**src/rtl/uart_in_responder_pkg.sv**
```systemverilog
// Shared constants and types for the UART input responder: the idle character
// returned when nothing is deliverable, and the statistics counter widths.
package uart_in_responder_pkg;

    localparam logic [7:0] UART_NO_DATA    = 8'hFF;
    localparam int         DELIVERED_CNT_W = 32;
    localparam int         OVERFLOW_CNT_W  = 16;

    typedef logic [7:0] uart_char_t;

endpackage

```
**src/rtl/uart_in_fifo.sv**
```systemverilog
// Character FIFO with wrap-bit pointers; the head entry is readable combinationally.
// Callers never push while full or pop while empty; flush outranks push and pop.
module uart_in_fifo
    import uart_in_responder_pkg::*;
#(
    parameter int DEPTH = 16
) (
    input  logic                   clock,
    input  logic                   reset,
    input  logic                   push,
    input  uart_char_t             push_data,
    input  logic                   pop,
    input  logic                   flush,
    output uart_char_t             head,
    output logic                   empty,
    output logic                   full,
    output logic [$clog2(DEPTH):0] level
);

    localparam int IDX_W = $clog2(DEPTH);
    localparam int PTR_W = IDX_W + 1;

    uart_char_t       mem [DEPTH];
    logic [PTR_W-1:0] wr_ptr;
    logic [PTR_W-1:0] rd_ptr;

    // NOTE: storage is deliberately not reset; empty pointers make stale entries unobservable.
    always_ff @(posedge clock) begin
        if (push && !flush) begin
            mem[wr_ptr[IDX_W-1:0]] <= push_data;
        end
    end

    always_ff @(posedge clock or posedge reset) begin
        if (reset) begin
            wr_ptr <= '0;
            rd_ptr <= '0;
        end else if (flush) begin
            rd_ptr <= wr_ptr;
        end else begin
            if (push) wr_ptr <= wr_ptr + PTR_W'(1);
            if (pop)  rd_ptr <= rd_ptr + PTR_W'(1);
        end
    end

    assign empty = (wr_ptr == rd_ptr);
    assign full  = (wr_ptr[IDX_W-1:0] == rd_ptr[IDX_W-1:0]) && (wr_ptr[IDX_W] != rd_ptr[IDX_W]);
    assign level = wr_ptr - rd_ptr;
    assign head  = mem[rd_ptr[IDX_W-1:0]];

endmodule

```
**src/rtl/uart_in_responder.sv**
```systemverilog
// Answers the DUT's per-cycle UART read requests from a host-fed FIFO, with
// optional idle pacing between characters and delivery/overflow statistics.
module uart_in_responder
    import uart_in_responder_pkg::*;
#(
    parameter int DEPTH      = 16,
    parameter int GAP_CYCLES = 0
) (
    input  logic                       clock,
    input  logic                       reset,
    input  logic                       difftest_uart_in_valid,
    output uart_char_t                 difftest_uart_in_ch,
    input  logic                       host_wvalid,
    input  uart_char_t                 host_wdata,
    output logic                       host_wready,
    input  logic                       flush,
    output logic [$clog2(DEPTH):0]     level,
    output logic [DELIVERED_CNT_W-1:0] delivered_cnt,
    output logic [OVERFLOW_CNT_W-1:0]  overflow_cnt
);

    localparam int GAP_W = (GAP_CYCLES > 0) ? $clog2(GAP_CYCLES + 1) : 1;

    uart_char_t       head;
    logic             empty;
    logic             full;
    logic             avail;
    logic             push;
    logic             pop;
    logic [GAP_W-1:0] gap_cnt;
    logic [GAP_W-1:0] gap_next;

    uart_in_fifo #(.DEPTH(DEPTH)) u_fifo (
        .clock     (clock),
        .reset     (reset),
        .push      (push),
        .push_data (host_wdata),
        .pop       (pop),
        .flush     (flush),
        .head      (head),
        .empty     (empty),
        .full      (full),
        .level     (level)
    );

    // No bypass: a character written into an empty FIFO is visible one cycle later.
    assign avail               = !empty && (gap_cnt == '0);
    assign difftest_uart_in_ch = avail ? head : UART_NO_DATA;
    assign host_wready         = !full;
    assign push                = host_wvalid && !full && !flush;
    assign pop                 = difftest_uart_in_valid && avail && !flush;

    // NOTE: assign the default first so every path drives gap_next and no latch is inferred.
    always_comb begin
        gap_next = gap_cnt;
        if (flush) begin
            gap_next = '0;
        end else if (pop) begin
            gap_next = GAP_W'(GAP_CYCLES);
        end else if (gap_cnt != '0) begin
            gap_next = gap_cnt - GAP_W'(1);
        end
    end

    // NOTE: non-blocking assignments so every register samples pre-edge values.
    always_ff @(posedge clock or posedge reset) begin
        if (reset) begin
            gap_cnt       <= '0;
            delivered_cnt <= '0;
            overflow_cnt  <= '0;
        end else begin
            gap_cnt <= gap_next;
            if (pop) begin
                delivered_cnt <= delivered_cnt + DELIVERED_CNT_W'(1);
            end
            if (host_wvalid && full && !flush && (overflow_cnt != '1)) begin
                overflow_cnt <= overflow_cnt + OVERFLOW_CNT_W'(1);
            end
        end
    end

endmodule

```
**config.mk**
```make
export PLATFORM = asap7
export DESIGN_NAME = uart_in_responder
export DESIGN_NICKNAME = d
export VERILOG_FILES = /design/src/rtl/uart_in_responder_pkg.sv /design/src/rtl/uart_in_fifo.sv /design/src/rtl/uart_in_responder.sv
export SDC_FILE = /design/constraint.sdc
export NUM_CORES = 1
export LEC_CHECK = 0
export ABC_CLOCK_PERIOD_IN_PS = 620
export BUFFER_PORTS_ARGS = -buffer_cell BUFx4_ASAP7_75t_R
export CORE_ASPECT_RATIO = 1.25
export CORE_MARGIN = 1
export CORE_UTILIZATION = 45
export CORNER = TC
export CTS_CLUSTER_SIZE = 16
export DETAILED_ROUTE_END_ITERATION = 7
export HOLD_SLACK_MARGIN = 2.0
export SYNTH_ARGS = -nofsm -noshare
export SYNTH_HDL_FRONTEND = slang
export SYNTH_SLANG_ARGS = --single-unit
```
**constraint.sdc**
```tcl
# times in ps, capacitances in fF
create_clock -name clock -period 620 [get_ports clock]
set_clock_uncertainty 5 [all_clocks]
set_input_delay 31 -clock clock [delete_from_list [all_inputs] [get_ports clock]]
set_output_delay 31 -clock clock [all_outputs]
set_load 0.5 [all_outputs]
```
== Yosys cells after proc, flatten, opt, wreduce, memory -nomap -nowiden ==
Memory sizes are Yosys's and may differ from the RTL's.
Index checks and enable logic that the tools add are counted.
Cells by class
  bitwise operators: 2
  reductions and logical operators: 15
  $add $sub $neg: 6
  mux-type cells: 8
  equal/unequal tests: 4
Operators with widths (count)
  adder 32 x 1 -> 32 bit, second input constant: 1
  adder 16 x 1 -> 16 bit, second input constant: 1
  inequality test 16 bit, second input constant: 1
  adder 5 x 1 -> 5 bit, second input constant: 2
  logical AND 1 bit: 10
  two-way mux 5 bit: 2
  two-way mux 8 bit: 1
  equality test 5 bit: 1
  two-way mux 1 bit: 5
  subtractor 5 bit: 1
  equality test 4 bit: 1
  logical NOT 1 bit: 3
  inverter 1 bit: 2
  AND reduction 2 bit: 1
  nonzero test 2 bit: 1
  inequality test 1 bit: 1
  subtractor 1 bit, second input constant: 1
Word-level totals
  register bits after elaboration: 59
  input bits: 13
  memories: 1
  memory bits (writable): 128
  output and inout port bits: 62
Memories
  u_fifo.mem: words 16, bits a word 8, rd ports 1, clocked after memory_dff 0, write ports 1, RTL line uart_in_fifo.sv:23  | uart_char_t mem [DEPTH];

== Longest topological paths before layout ==
Gate-level depths: netlist of run 1.
  depth in word-level cells: 8
  gate-level depth with buffers: 10

== Modules after synthesis ==
Synthesis of run 1 repeated with hierarchy kept, for this count alone.
Unflattened totals
  cell total of the unflattened synthesis: 1013
  area total of the unflattened synthesis: 137.358 um^2
Modules (own cells, without submodules)
  uart_in_fifo: cells each 761, times used 1, area an instance 99.523 um^2
  uart_in_responder: cells each 252, times used 1, area an instance 37.835 um^2

== Worst setup path before layout of run 1 ==
No wires, ideal clock.
  path kind: flip-flop to flip-flop
  start point: register u_fifo.wr_ptr[1]
  end point: register overflow_cnt[15]
  data required time: 588.3 ps
  cell stages (with the launch flop): 8
  clock period less this slack: 366.4 ps
  library setup time: 26.7 ps
  buffers on the path: 2
  slack: 253.6 ps
  arrival: 334.7 ps
  path through: DFFASRHQNx1 -> BUFx2 -> XOR2x2 -> OR5x1 -> BUFx6f -> OR5x1 -> OR4x1 -> NAND2x1
Between the ends
  longest elaborated chain between the ends: 5
RTL lines
  start, declared: RTL line uart_in_fifo.sv:24  | logic [PTR_W-1:0] wr_ptr;
  start signal, assigned: RTL line uart_in_fifo.sv:41  | if (push) wr_ptr <= wr_ptr + PTR_W'(1);
  equality test 4 bit: RTL line uart_in_fifo.sv:47  | assign full = (wr_ptr[IDX_W-1:0] == rd_ptr[IDX_W-1:0]) && (wr_ptr[IDX_W] != rd_ptr[IDX_W]);
  logical AND 1 bit: RTL line uart_in_fifo.sv:47
  logical AND 1 bit (3 in series): RTL line uart_in_responder.sv:76  | if (host_wvalid && full && !flush && (overflow_cnt != '1)) begin
  end signal, assigned: RTL line uart_in_responder.sv:77  | overflow_cnt <= overflow_cnt + OVERFLOW_CNT_W'(1);
  end, declared: RTL line uart_in_responder.sv:19  | output logic [OVERFLOW_CNT_W-1:0] overflow_cnt
Every way passes these cells.
A chain may end at the register's enable or synchronous reset.

== Worst setup path in the final report of run 1 ==
  start point: register u_fifo.rd_ptr[3]
  end point: output difftest_uart_in_ch[2]
Between the ends
  longest elaborated chain between the ends: 4
  elaborated cells on any way between the ends: 5
RTL lines
  start, declared: RTL line uart_in_fifo.sv:25  | logic [PTR_W-1:0] rd_ptr;
  start signal, assigned: RTL line uart_in_fifo.sv:39  | rd_ptr <= wr_ptr;
  start signal, assigned: RTL line uart_in_fifo.sv:42  | if (pop) rd_ptr <= rd_ptr + PTR_W'(1);
  parallel branches: the longest is 3 deep, another holds memory read (16 x 8 bit)
  two-way mux 8 bit *: RTL line uart_in_responder.sv:48  | assign difftest_uart_in_ch = avail ? head : UART_NO_DATA;
  end, declared: RTL line uart_in_responder.sv:12  | output uart_char_t difftest_uart_in_ch,
Every way passes the cells marked *.

==> results of run 1 <==
[cells in the mapped netlist (all sizes together), types with 3 or more instances]
| library cell | n | area share [%] |
|---|---|---|
| AND2 | 12 | 0.79 |
| AND3 | 9 | 0.59 |
| AND4 | 8 | 0.61 |
| AND5 | 4 | 0.75 |
| AO21 | 139 | 9.1 |
| BUF | 72 | 4.1 |
| DFFASRHQN | 58 | 17 |
| DFFHQN | 128 | 28 |
| INV | 122 | 4.0 |
| NAND2 | 72 | 4.7 |
| NOR2 | 137 | 9.0 |
| OA21 | 3 | 0.23 |
| OA211 | 64 | 5.6 |
| OA33 | 16 | 1.8 |
| OAI21 | 4 | 0.35 |
| OR2 | 15 | 0.99 |
| OR3 | 19 | 1.3 |
| OR4 | 26 | 2.0 |
| OR5 | 13 | 1.1 |
| XNOR2 | 54 | 6.5 |
| XOR2 | 6 | 0.72 |
[sequential cells by signal (all words and copies together) (netlist names)]
register,flops
overflow_cnt,16
u_fifo.wr_ptr,5
delivered_cnt,32
u_fifo.mem,128
u_fifo.rd_ptr,5
[how the worst max path moves through the flow]
stage	depth (start not counted)	endpoint	startpoint	slack (ps)
3_3_place_gp	6	difftest_uart_in_ch[2]	u_fifo.rd_ptr[3]	158
4_1_cts	6	difftest_uart_in_ch[3]	u_fifo.rd_ptr[3]	58
2_1_floorplan	7	overflow_cnt[15]	u_fifo.wr_ptr[1]	254
5_1_grt	6	difftest_uart_in_ch[3]	u_fifo.rd_ptr[3]	35
3_5_place_dp	6	difftest_uart_in_ch[3]	u_fifo.rd_ptr[3]	152
6_report	6	difftest_uart_in_ch[2]	u_fifo.rd_ptr[3]	57
[placed cells by master (no fill, tap or decap), types with 2 or more instances in the layout]
master,instances
DFFASRHQNx1,58
XNOR2x2,53
TIEHIx1,58
OR2x2,15
BUFx3,2
INVx1,120
OR5x1,13
BUFx24,3
OR3x1,19
OA21x2,3
XOR2x2,6
AND2x2,12
AND5x2,3
FAx1,2
INVx2,2
BUFx2,27
DFFHQNx1,128
NAND2x1,72
INVx6,2
OA33x2,16
OAI21x1,4
INVx3,4
BUFx4,75
OR4x1,26
AND3x1,9
OA211x2,64
AND4x1,8
BUFx10,16
AO21x1,139
NOR2x1,137
BUFx4f,2
INVx5,2
MAJx2,2
[critical path: cells and delay by family (launching register included)]
family | cells | cell delay, ps
flops | 1 | 119
compound gates | 3 | 150
buf+inv | 3 | 164
[metal layers]
| metal | share of wire [%] | wire [um] | up-vias |
|---|---|---|---|
| M2 | 40 | 1030 | 4907 |
| M4 | 5.5 | 144 | 41 |
| M6 | 0 | 0 | 0 |
| M7 | 0 | 0 | - |
| M1 | - | - | 3430 |
| M3 | 53 | 1390 | 325 |
| M5 | 1.6 | 42 | 0 |
[cells by family (layout without fill, tap and decap cells)]
kind of cell | Yosys count | after routing | share of synthesized area (%)
simple gates | 315 | 315 | 21.9
compound gates | 230 | 230 | 17.6
buf+inv | 194 | 257 | 8.14
flops | 186 | 186 | 44.6
xor+xnor | 60 | 60 | 7.25
fa+ha+maj | 4 | 4 | 0.504
other cells | 1 | 58 | 0.0329
[cell type report]
| class | count | area, sq um | share of cell area (%) |
|---|---|---|---|
| clock inverter | 9 | 1.05 | 0.700 |
| multi-input combinational | 609 | 62.8 | 41.9 |
| tap | 140 | 4.08 | 2.72 |
| sequential | 186 | 59.3 | 39.6 |
| inverter | 122 | 5.37 | 3.58 |
| tie | 58 | 2.54 | 1.69 |
| clock buffer | 23 | 4.99 | 3.33 |
| timing repair buffer | 103 | 9.77 | 6.52 |
[through the flow]
step	utilization [%]	instances	hold slack [ps]	setup slack, ps
after floorplan	-	1047	34.2	254
after detailed placement	49.0	1192	54.8	152
after global routing	51.7	1250	3.42	35.0
after CTS	51.7	1250	5.46	58.1
final	51.7	1250	8.17	56.8
after global placement	49.0	1192	53.8	158
[power breakdown]
part	internal, W	switching (W)
registers	0.000601	0.000136
logic	0.000435	0.000298
clock network	0.000176	0.000138
total	0.00121	0.000572
[timing repair]
| action | 4_1_cts | 5_1_grt |
|---|---|---|
| endpoints found under the hold margin | 161 | 0 |
| hold buffers | 26 | 0 |
| setup endpoints to repair | 0 | 0 |
==> flow_metrics.py, run 1 <==
metrics = {
    "global_route": {
        "grt_pass1_wl_mm": 4.14,
        "grt_max_degree": 135,
        "grt_pass1_vias": 8024,
        "use_m2_pct": 19.0,
        "use_m4_pct": 2.04,
        "busiest_layer": "M3",
        "overflow": 0,
        "use_m3_pct": 19.1,
        "grt_usage_pct": 8.67,
    },
    "critical_path": {
        "rr_endpoint": "u_fifo.wr_ptr[4]",
        "r2r_cells": 4,
        "cp.arrival_ps": 527,
        "rrSetupSlack_ps": 168,
        "end_kind": "output port",
        "slowest_stage": "DFFASRHQNx1",
        "setup.worst_path.class": "register to output port",
        "path_max_fanout": 33,
        "reg2reg_from": "u_fifo.rd_ptr[3]",
        "path_cells": "BUFx3 -> INVx1 -> OA211x2 -> OA33x2 -> AO21x1 -> BUFx4",
        "required_ps": 584,
        "critPathMaxStageDelay_ps": 119,
        "cp-start-kind": "register",
    },
    "cells_and_area": {
        "drive_gt1_share_pct": 28.1,
        "nNetsFinal": 1112,
        "area_growth_pct": 12.7,
        "fillCellCount": 1597,
        "stdcell_area_sq_um": 150,
        "diodes": 0,
    },
    "clock_tree": {
        "ctsResizeCount": 0,
        "clk_latency_ps": 87,
        "root_buffer": "BUFx4",
        "cts_tree": "built",
        "clk_pin_slew_ps": 17,
        "cts_num_sinks": 186,
        "clk_path_buf_depth": 2,
        "cts_made_buffers": 17,
        "cts_setup_buffers": 0,
        "htree_levels": 4,
    },
    "detailed_routing": {
        "drtIter0Drc": 140,
        "drc": 0,
        "vias": 8703,
        "drt-wirelength-per-cell_um": 2.09,
        "vias_per_cell": 6.96,
        "wirelength_mm": 2.61,
        "dr.pass1.iters": 4,
        "ant_nets": 0,
    },
    "synth": {
        "ys.flop_type": "DFFHQNx1",
        "ys_async_sr_fraction_pct": 31.2,
        "syn_area_sq_um": 133,
        "avgSynthCellArea_sq_um": 0.134,
        "ys.warnings.count": 1,
        "synthCells": 990,
        "ys_seq_area_share_pct": 44.6,
        "synth_seq_cells": 186,
        "synth_cell_types": 33,
    },
    "floorplan": {
        "fp.dieW_um": 17.4,
        "core_sq_um": 290,
        "die_h_um": 21.2,
        "dieArea_sq_um": 369,
        "io_pins": 75,
        "num_rows": 70,
        "initial_core_util_pct": 45.9,
    },
    "sta": {
        "min_period_ps": 563,
        "timing.fmax_mhz": 1780,
        "hold_viol_final": 0,
        "drv_slew": 0,
        "tightest_slew_ps": 298,
        "rsz0062_at_grt": "no",
        "finalSetupTns_ps": 0,
        "relSlewSlack_pct": 6.85,
        "setup_violations": 0,
        "post-route-period-util_pct": 90.8,
    },
    "place": {
        "io_buffers": 74,
        "dpl.hpwl_mm": 1.73,
        "dpl_cell_area_sq_um": 142,
        "gp_congestion": 0.560,
    },
    "power_and_ir_drop": {
        "leakagePower_nw": 111,
        "p_total_w": 0.00178,
        "power_density_nw_per_um2": 11900,
        "vdd_drop_max_mv": 4.58,
    },
    "run": {
        "maxCapViolations": 0,
    },
    "hold_path": {
        "hold_depth": 4,
        "holdPathEnd": "u_fifo.mem[15][1]",
        "holdCritStartpoint": "host_wdata[1]",
        "min_path_type": "input pin to register",
    },
    "run_status": {
        "status": "completed",
    },
}
No activity file was read; power rests on OpenSTA's default activity.
==> run 2: changes to the inputs <==
- CTS_CLUSTER_SIZE: 16 -> default
- PLACE_DENSITY: default -> 0.61
==> flow_metrics.py, run 2 (synthesis results as in run 1) <==
metrics = {
    "run_status": {
        "status": "complete, but fails checks",
        "violations": "slew limit",
    },
    "critical_path": {
        "setup.worst_path.class": "register to output port",
        "rrSetupSlack_ps": 168,
        "end_kind": "output port",
        "path_max_fanout": 33,
        "required_ps": 584,
        "cp-startpoint": "u_fifo.rd_ptr[3]",
        "reg2reg_from": "u_fifo.rd_ptr[3]",
        "cp-start-kind": "register",
        "r2r_cells": 5,
        "cp.arrival_ps": 522,
    },
    "sta": {
        "setup_violations": 0,
        "worst_slack_ps": 62.4,
        "drv_slew": 51,
        "rsz0062_at_grt": "no",
        "post-route-period-util_pct": 89.9,
        "timing.fmax_mhz": 1790,
        "relSlewSlack_pct": -20.0,
        "finalSetupTns_ps": 0,
        "tightest_slew_ps": 384,
        "hold_viol_final": 0,
        "min_period_ps": 558,
    },
    "detailed_routing": {
        "wl_m4_um": 140,
        "dr_wl_m3_mm": 1.32,
        "dr.pass1.iters": 4,
        "vias_per_cell": 6.94,
        "ant_nets": 0,
        "drc": 0,
        "drt-wirelength-per-cell_um": 2.06,
        "wirelength_mm": 2.57,
        "drtIter0Drc": 195,
        "wl_m2_mm": 1.07,
        "vias": 8648,
    },
    "floorplan": {
        "io_pins": 75,
        "die_h_um": 21.2,
        "dieArea_sq_um": 369,
        "core_sq_um": 290,
        "fp.dieW_um": 17.4,
        "num_rows": 70,
        "initial_core_util_pct": 45.9,
    },
    "power_and_ir_drop": {
        "p_total_w": 0.00177,
        "leakagePower_nw": 110,
        "vdd_drop_max_mv": 4.47,
        "power_density_nw_per_um2": 11900,
    },
    "global_route": {
        "overflow": 0,
        "grt_pass1_vias": 7755,
        "grt_pass1_wl_mm": 3.98,
        "grt_usage_pct": 8.41,
        "grt_max_degree": 135,
    },
    "clock_tree": {
        "clk_pin_slew_ps": 18,
        "root_buffer": "BUFx4",
        "clk_latency_ps": 88,
        "cts_setup_buffers": 0,
        "htree_levels": 4,
        "cts_num_sinks": 186,
        "clk_path_buf_depth": 2,
        "cts_tree": "built",
        "ctsResizeCount": 0,
        "cts_made_buffers": 17,
    },
    "cells_and_area": {
        "stdcell_area_sq_um": 149,
        "layout_common_cells": "AO21x1, NOR2x1, DFFHQNx1",
        "largest_reg_flops": 128,
        "drive_gt1_share_pct": 27.8,
        "diodes": 0,
        "nNetsFinal": 1109,
        "final_common_cell": "AO21x1",
        "area_growth_pct": 12.2,
        "fin_cells": 1246,
    },
    "place": {
        "pre_cts_ws_ps": 156,
        "dpl.hpwl_mm": 1.69,
        "gp_congestion": 0.543,
        "io_buffers": 74,
        "dpl_cell_area_sq_um": 142,
        "place_inst": 1191,
    },
    "run": {
        "maxCapViolations": 0,
    },
    "hold_path": {
        "min_path_type": "input pin to async pin",
    },
}
## run 2: changes by cell type in the layout (fill, tap and decap cells not counted), sizes merged
cell     before  now
BUF         126  123
CKINVDC       1    0
## run 2: critical path, cell delays in order (launching register included)
cell,delay [ps]
DFFASRHQNx1,117
BUFx3,53
INVx1,80
OA211x2,80
OA33x2,42
AO21x1,26
BUFx4,28
## run 2: worst paths after layout
path                                          end
min                              delivered_cnt[2]
min in group clock               u_fifo.mem[3][1]
max                        difftest_uart_in_ch[2]
min reg2reg                      overflow_cnt[15]
max reg2reg                      u_fifo.mem[6][4]
max in group asynchronous       delivered_cnt[18]
## run 2: area by class of cell
class	instances	area (sq um)
flip-flops and latches	186	59.3
clock inverters	8	0.671
fillers	1494	141
well taps	140	4.08
clock buffers	23	4.84
inverters	122	5.37
tie cells	58	2.54
multi-input cells	609	62.8
repair buffers	100	9.54
## run 2: stage by stage
| stage | util, % | hold WS (ps) |
|---|---|---|
| 2_1_floorplan | - | 34.2 |
| 3_3_place_gp | 48.9 | 54.2 |
| 3_5_place_dp | 48.9 | 54.0 |
| 4_1_cts | 51.4 | 5.71 |
| 5_1_grt | 51.4 | 4.68 |
| 6_report | 51.4 | 7.98 |
## run 2: timing repair
item / in CTS / in global routing
hold endpoints to repair: 133 / 0
hold buffers: 24 / 0
setup endpoints to repair: 0 / 0
## run 2: power by group
group	internal (W)	switching [W]
logic	0.000436	0.000296
registers	0.000601	0.000135
clock network	0.000169	0.000134
total	0.00121	0.000565
## run 2: metal layers
| metal | track usage, % | share of wire, % | vias to the layer above |
|---|---|---|---|
| M1 | - | - | 3423 |
| M2 | 19.4 | 41 | 4858 |
| M3 | 17.5 | 51 | 327 |
| M4 | 1.95 | 5.4 | 40 |
| M5 | 1.98 | 1.9 | 0 |
| M6 | 0 | 0 | 0 |
| M7 | 0 | 0 | - |
==> run 3: changes to the inputs <==
- ABC_AREA: default -> 1
- ABC_CLOCK_PERIOD_IN_PS: 620 -> 564
- clock period: 620 -> 564 ps (I/O delays scaled with it)
==> flow_metrics.py, run 3 <==
metrics = {
    "clock_tree": {
        "cts_num_sinks": 186,
        "htree_levels": 4,
        "clk_latency_ps": 80,
        "clk_pin_slew_ps": 14,
        "cts_tree": "built",
        "cts_made_buffers": 17,
        "ctsResizeCount": 0,
        "cts_setup_buffers": 0,
        "clk_path_buf_depth": 2,
        "root_buffer": "BUFx8",
        "holdBufCountCts": 6,
    },
    "synth": {
        "synth_comb_area_leader": "simple AND/OR/NAND/NOR gates",
        "synthTopCellsByCount": "OAI21x1, INVx1, NAND2x1, AO21x1, DFFHQNx1",
        "synth_xor_area_share_pct": 5.47,
        "yosys.area.top_type": "DFFHQNx1",
        "synth_adder_area_share_pct": 0.358,
        "synth_compound_area_share_pct": 22.1,
        "synth_seq_cells": 186,
        "synth_top_area_share_pct": 19.9,
        "avgSynthCellArea_sq_um": 0.131,
        "synthSimpleGateAreaFrac_pct": 30.9,
        "ys_async_sr_fraction_pct": 31.2,
        "ys.flop_type": "DFFHQNx1",
        "ys.warnings.count": 1,
        "synthCells": 1435,
        "synth_cell_types": 30,
        "syn_area_sq_um": 188,
        "ys_seq_area_share_pct": 31.6,
        "yosysMostFrequentCell": "OAI21x1",
        "synth_area_leaders": "DFFHQNx1, OAI21x1, DFFASRHQNx1, NAND3x1, NAND2x1",
    },
    "global_route": {
        "grt_usage_pct": 9.80,
        "overflow": 0,
        "grt_pass1_vias": 11151,
        "grt_max_degree": 76,
        "grt_pass1_wl_mm": 6.15,
    },
    "critical_path": {
        "critPathMaxStageDelay_ps": 67,
        "slowest_stage": "DFFASRHQNx1",
        "end_kind": "output port",
        "cp.arrival_ps": 474,
        "path_max_fanout": 35,
        "reg2reg_from": "u_fifo.wr_ptr[4]",
        "rr_endpoint": "u_fifo.mem[15][1]",
        "crit_cells": 9,
        "critical_path_buf_inv_count": 4,
        "path_cells": "BUFx3 -> INVx1 -> BUFx3 -> AO21x1 -> AO21x1 -> AND2x2 -> AO21x1 -> OAI21x1 -> BUFx4",
        "setup.worst_path.class": "register to output port",
        "r2r_cells": 6,
        "cp_top_family": "buffers and inverters",
        "cp-startpoint": "u_fifo.rd_ptr[1]",
        "crit_end": "difftest_uart_in_ch[2]",
        "cpMostUsedCell": "AO21x1",
        "rrSetupSlack_ps": 120,
        "cp-start-kind": "register",
        "required_ps": 531,
    },
    "sta": {
        "worst_slack_ps": 56.3,
        "min_period_ps": 508,
        "post-route-period-util_pct": 90.0,
        "relSlewSlack_pct": 26.2,
        "finalSetupTns_ps": 0,
        "timing.fmax_mhz": 1970,
        "setup_violations": 0,
        "drv_slew": 0,
        "tightest_slew_ps": 236,
        "rsz0062_at_grt": "no",
        "hold_viol_final": 0,
    },
    "cells_and_area": {
        "fillCellCount": 2168,
        "largest_reg_flops": 128,
        "nNetsFinal": 1523,
        "fin_cells": 1689,
        "final_common_cell": "OAI21x1",
        "area_growth_pct": 8.99,
        "diodes": 0,
        "stdcell_area_sq_um": 204,
        "drive_gt1_share_pct": 20.2,
        "layout_common_cells": "OAI21x1, INVx1, NAND2x1",
    },
    "place": {
        "io_buffers": 74,
        "dpl.hpwl_mm": 2.49,
        "place_inst": 1651,
        "pre_cts_ws_ps": 126,
        "dpl_cell_area_sq_um": 196,
        "gp_congestion": 0.546,
    },
    "detailed_routing": {
        "vias_per_cell": 7.11,
        "drt-wirelength-per-cell_um": 2.36,
        "dr.pass1.iters": 5,
        "ant_nets": 0,
        "drc": 0,
        "drtIter0Drc": 216,
        "wirelength_mm": 3.99,
        "vias": 12006,
    },
    "run_status": {
        "status": "completed",
    },
    "power_and_ir_drop": {
        "p_sw_w": 0.00110,
        "vdd_drop_max_mv": 4.57,
        "seq_power_share_pct": 30.0,
        "leakagePower_nw": 156,
        "clock_power_share_pct": 17.4,
        "p_int_w": 0.00153,
        "power_density_nw_per_um2": 12800,
        "swShare_pct": 41.9,
        "pwr-share-comb_pct": 52.6,
    },
    "run": {
        "maxCapViolations": 0,
    },
    "floorplan": {
        "io_pins": 75,
        "initial_core_util_pct": 45.4,
        "num_rows": 84,
        "dieArea_sq_um": 503,
        "die_h_um": 24.8,
        "core_sq_um": 413,
        "fp.dieW_um": 20.3,
    },
    "hold_path": {
        "min_path_type": "input pin to register",
    },
}
run 3: metrics by stage:
step                power (W)  hold slack [ps]  utilization, %
detailed placement    0.00219             52.8            47.4
floorplan             0.00194             49.9               -
global placement      0.00218             51.1            47.4
finish                0.00262             7.52            49.5
global route          0.00272             5.01            49.5
CTS                   0.00264             3.73            49.5
run 3: power groups by stage:
stage               registers, W  logic (W)  clock network, W
global route            0.000800    0.00145          0.000474
finish                  0.000788    0.00138          0.000457
floorplan               0.000771    0.00117                 0
global placement        0.000799    0.00138                 0
detailed placement      0.000800    0.00139                 0
CTS                     0.000789    0.00139          0.000462
run 3: worst reg2reg max path, delay by kind of cell, from the launching register on:
kind | cells | stage delay [ps]
and+or+nand+nor | 2 | 141
AOI/OAI and AO/OA | 2 | 114
buffers and inverters | 1 | 36
xor gates and xnor gates | 1 | 53
DFF | 1 | 79
run 3: area by class of cell:
type	instances	area, sq um	share of cell area (%)
inverter	205	9.08	4.44
multi-input combinational	938	110	53.9
clock inverter	4	0.598	0.293
clock buffer	28	7.64	3.74
tie	58	2.54	1.24
timing repair buffer	102	10.1	4.94
tap	168	4.90	2.40
sequential	186	59.3	29.0
run 3: how the worst min path moves through the flow:
stage               startpoint          endpoint  depth (start not counted)
2_1_floorplan  overflow_cnt[7]   overflow_cnt[7]                          1
3_3_place_gp   overflow_cnt[7]   overflow_cnt[7]                          1
3_5_place_dp   overflow_cnt[7]   overflow_cnt[7]                          1
4_1_cts          host_wdata[2]  u_fifo.mem[1][2]                          3
5_1_grt          host_wdata[6]  u_fifo.mem[7][6]                          3
6_report         host_wdata[6]  u_fifo.mem[7][6]                          3
run 3: logic make-up after synthesis:
| logic type | Yosys count |
|---|---|
| AND/OR/NAND/NOR | 480 |
| AO/OA/AOI/OAI | 390 |
| buffers and inverters | 310 |
| flip-flops | 186 |
| XOR/XNOR | 64 |
| adder cells (fa/ha/maj) | 4 |
| other | 1 |
run 3: routing by layer:
metal  part of all wire [%]  vias to the layer above  track usage, %  wire, um
M3                       52                      443            21.0      2080
M5                      1.3                        0            1.92        52
M4                      6.7                       41            1.87       268
M6                        0                        0               0         0
M1                        -                     4624               -         -
M7                        0                        -               0         0
M2                       40                     6898            22.4      1590
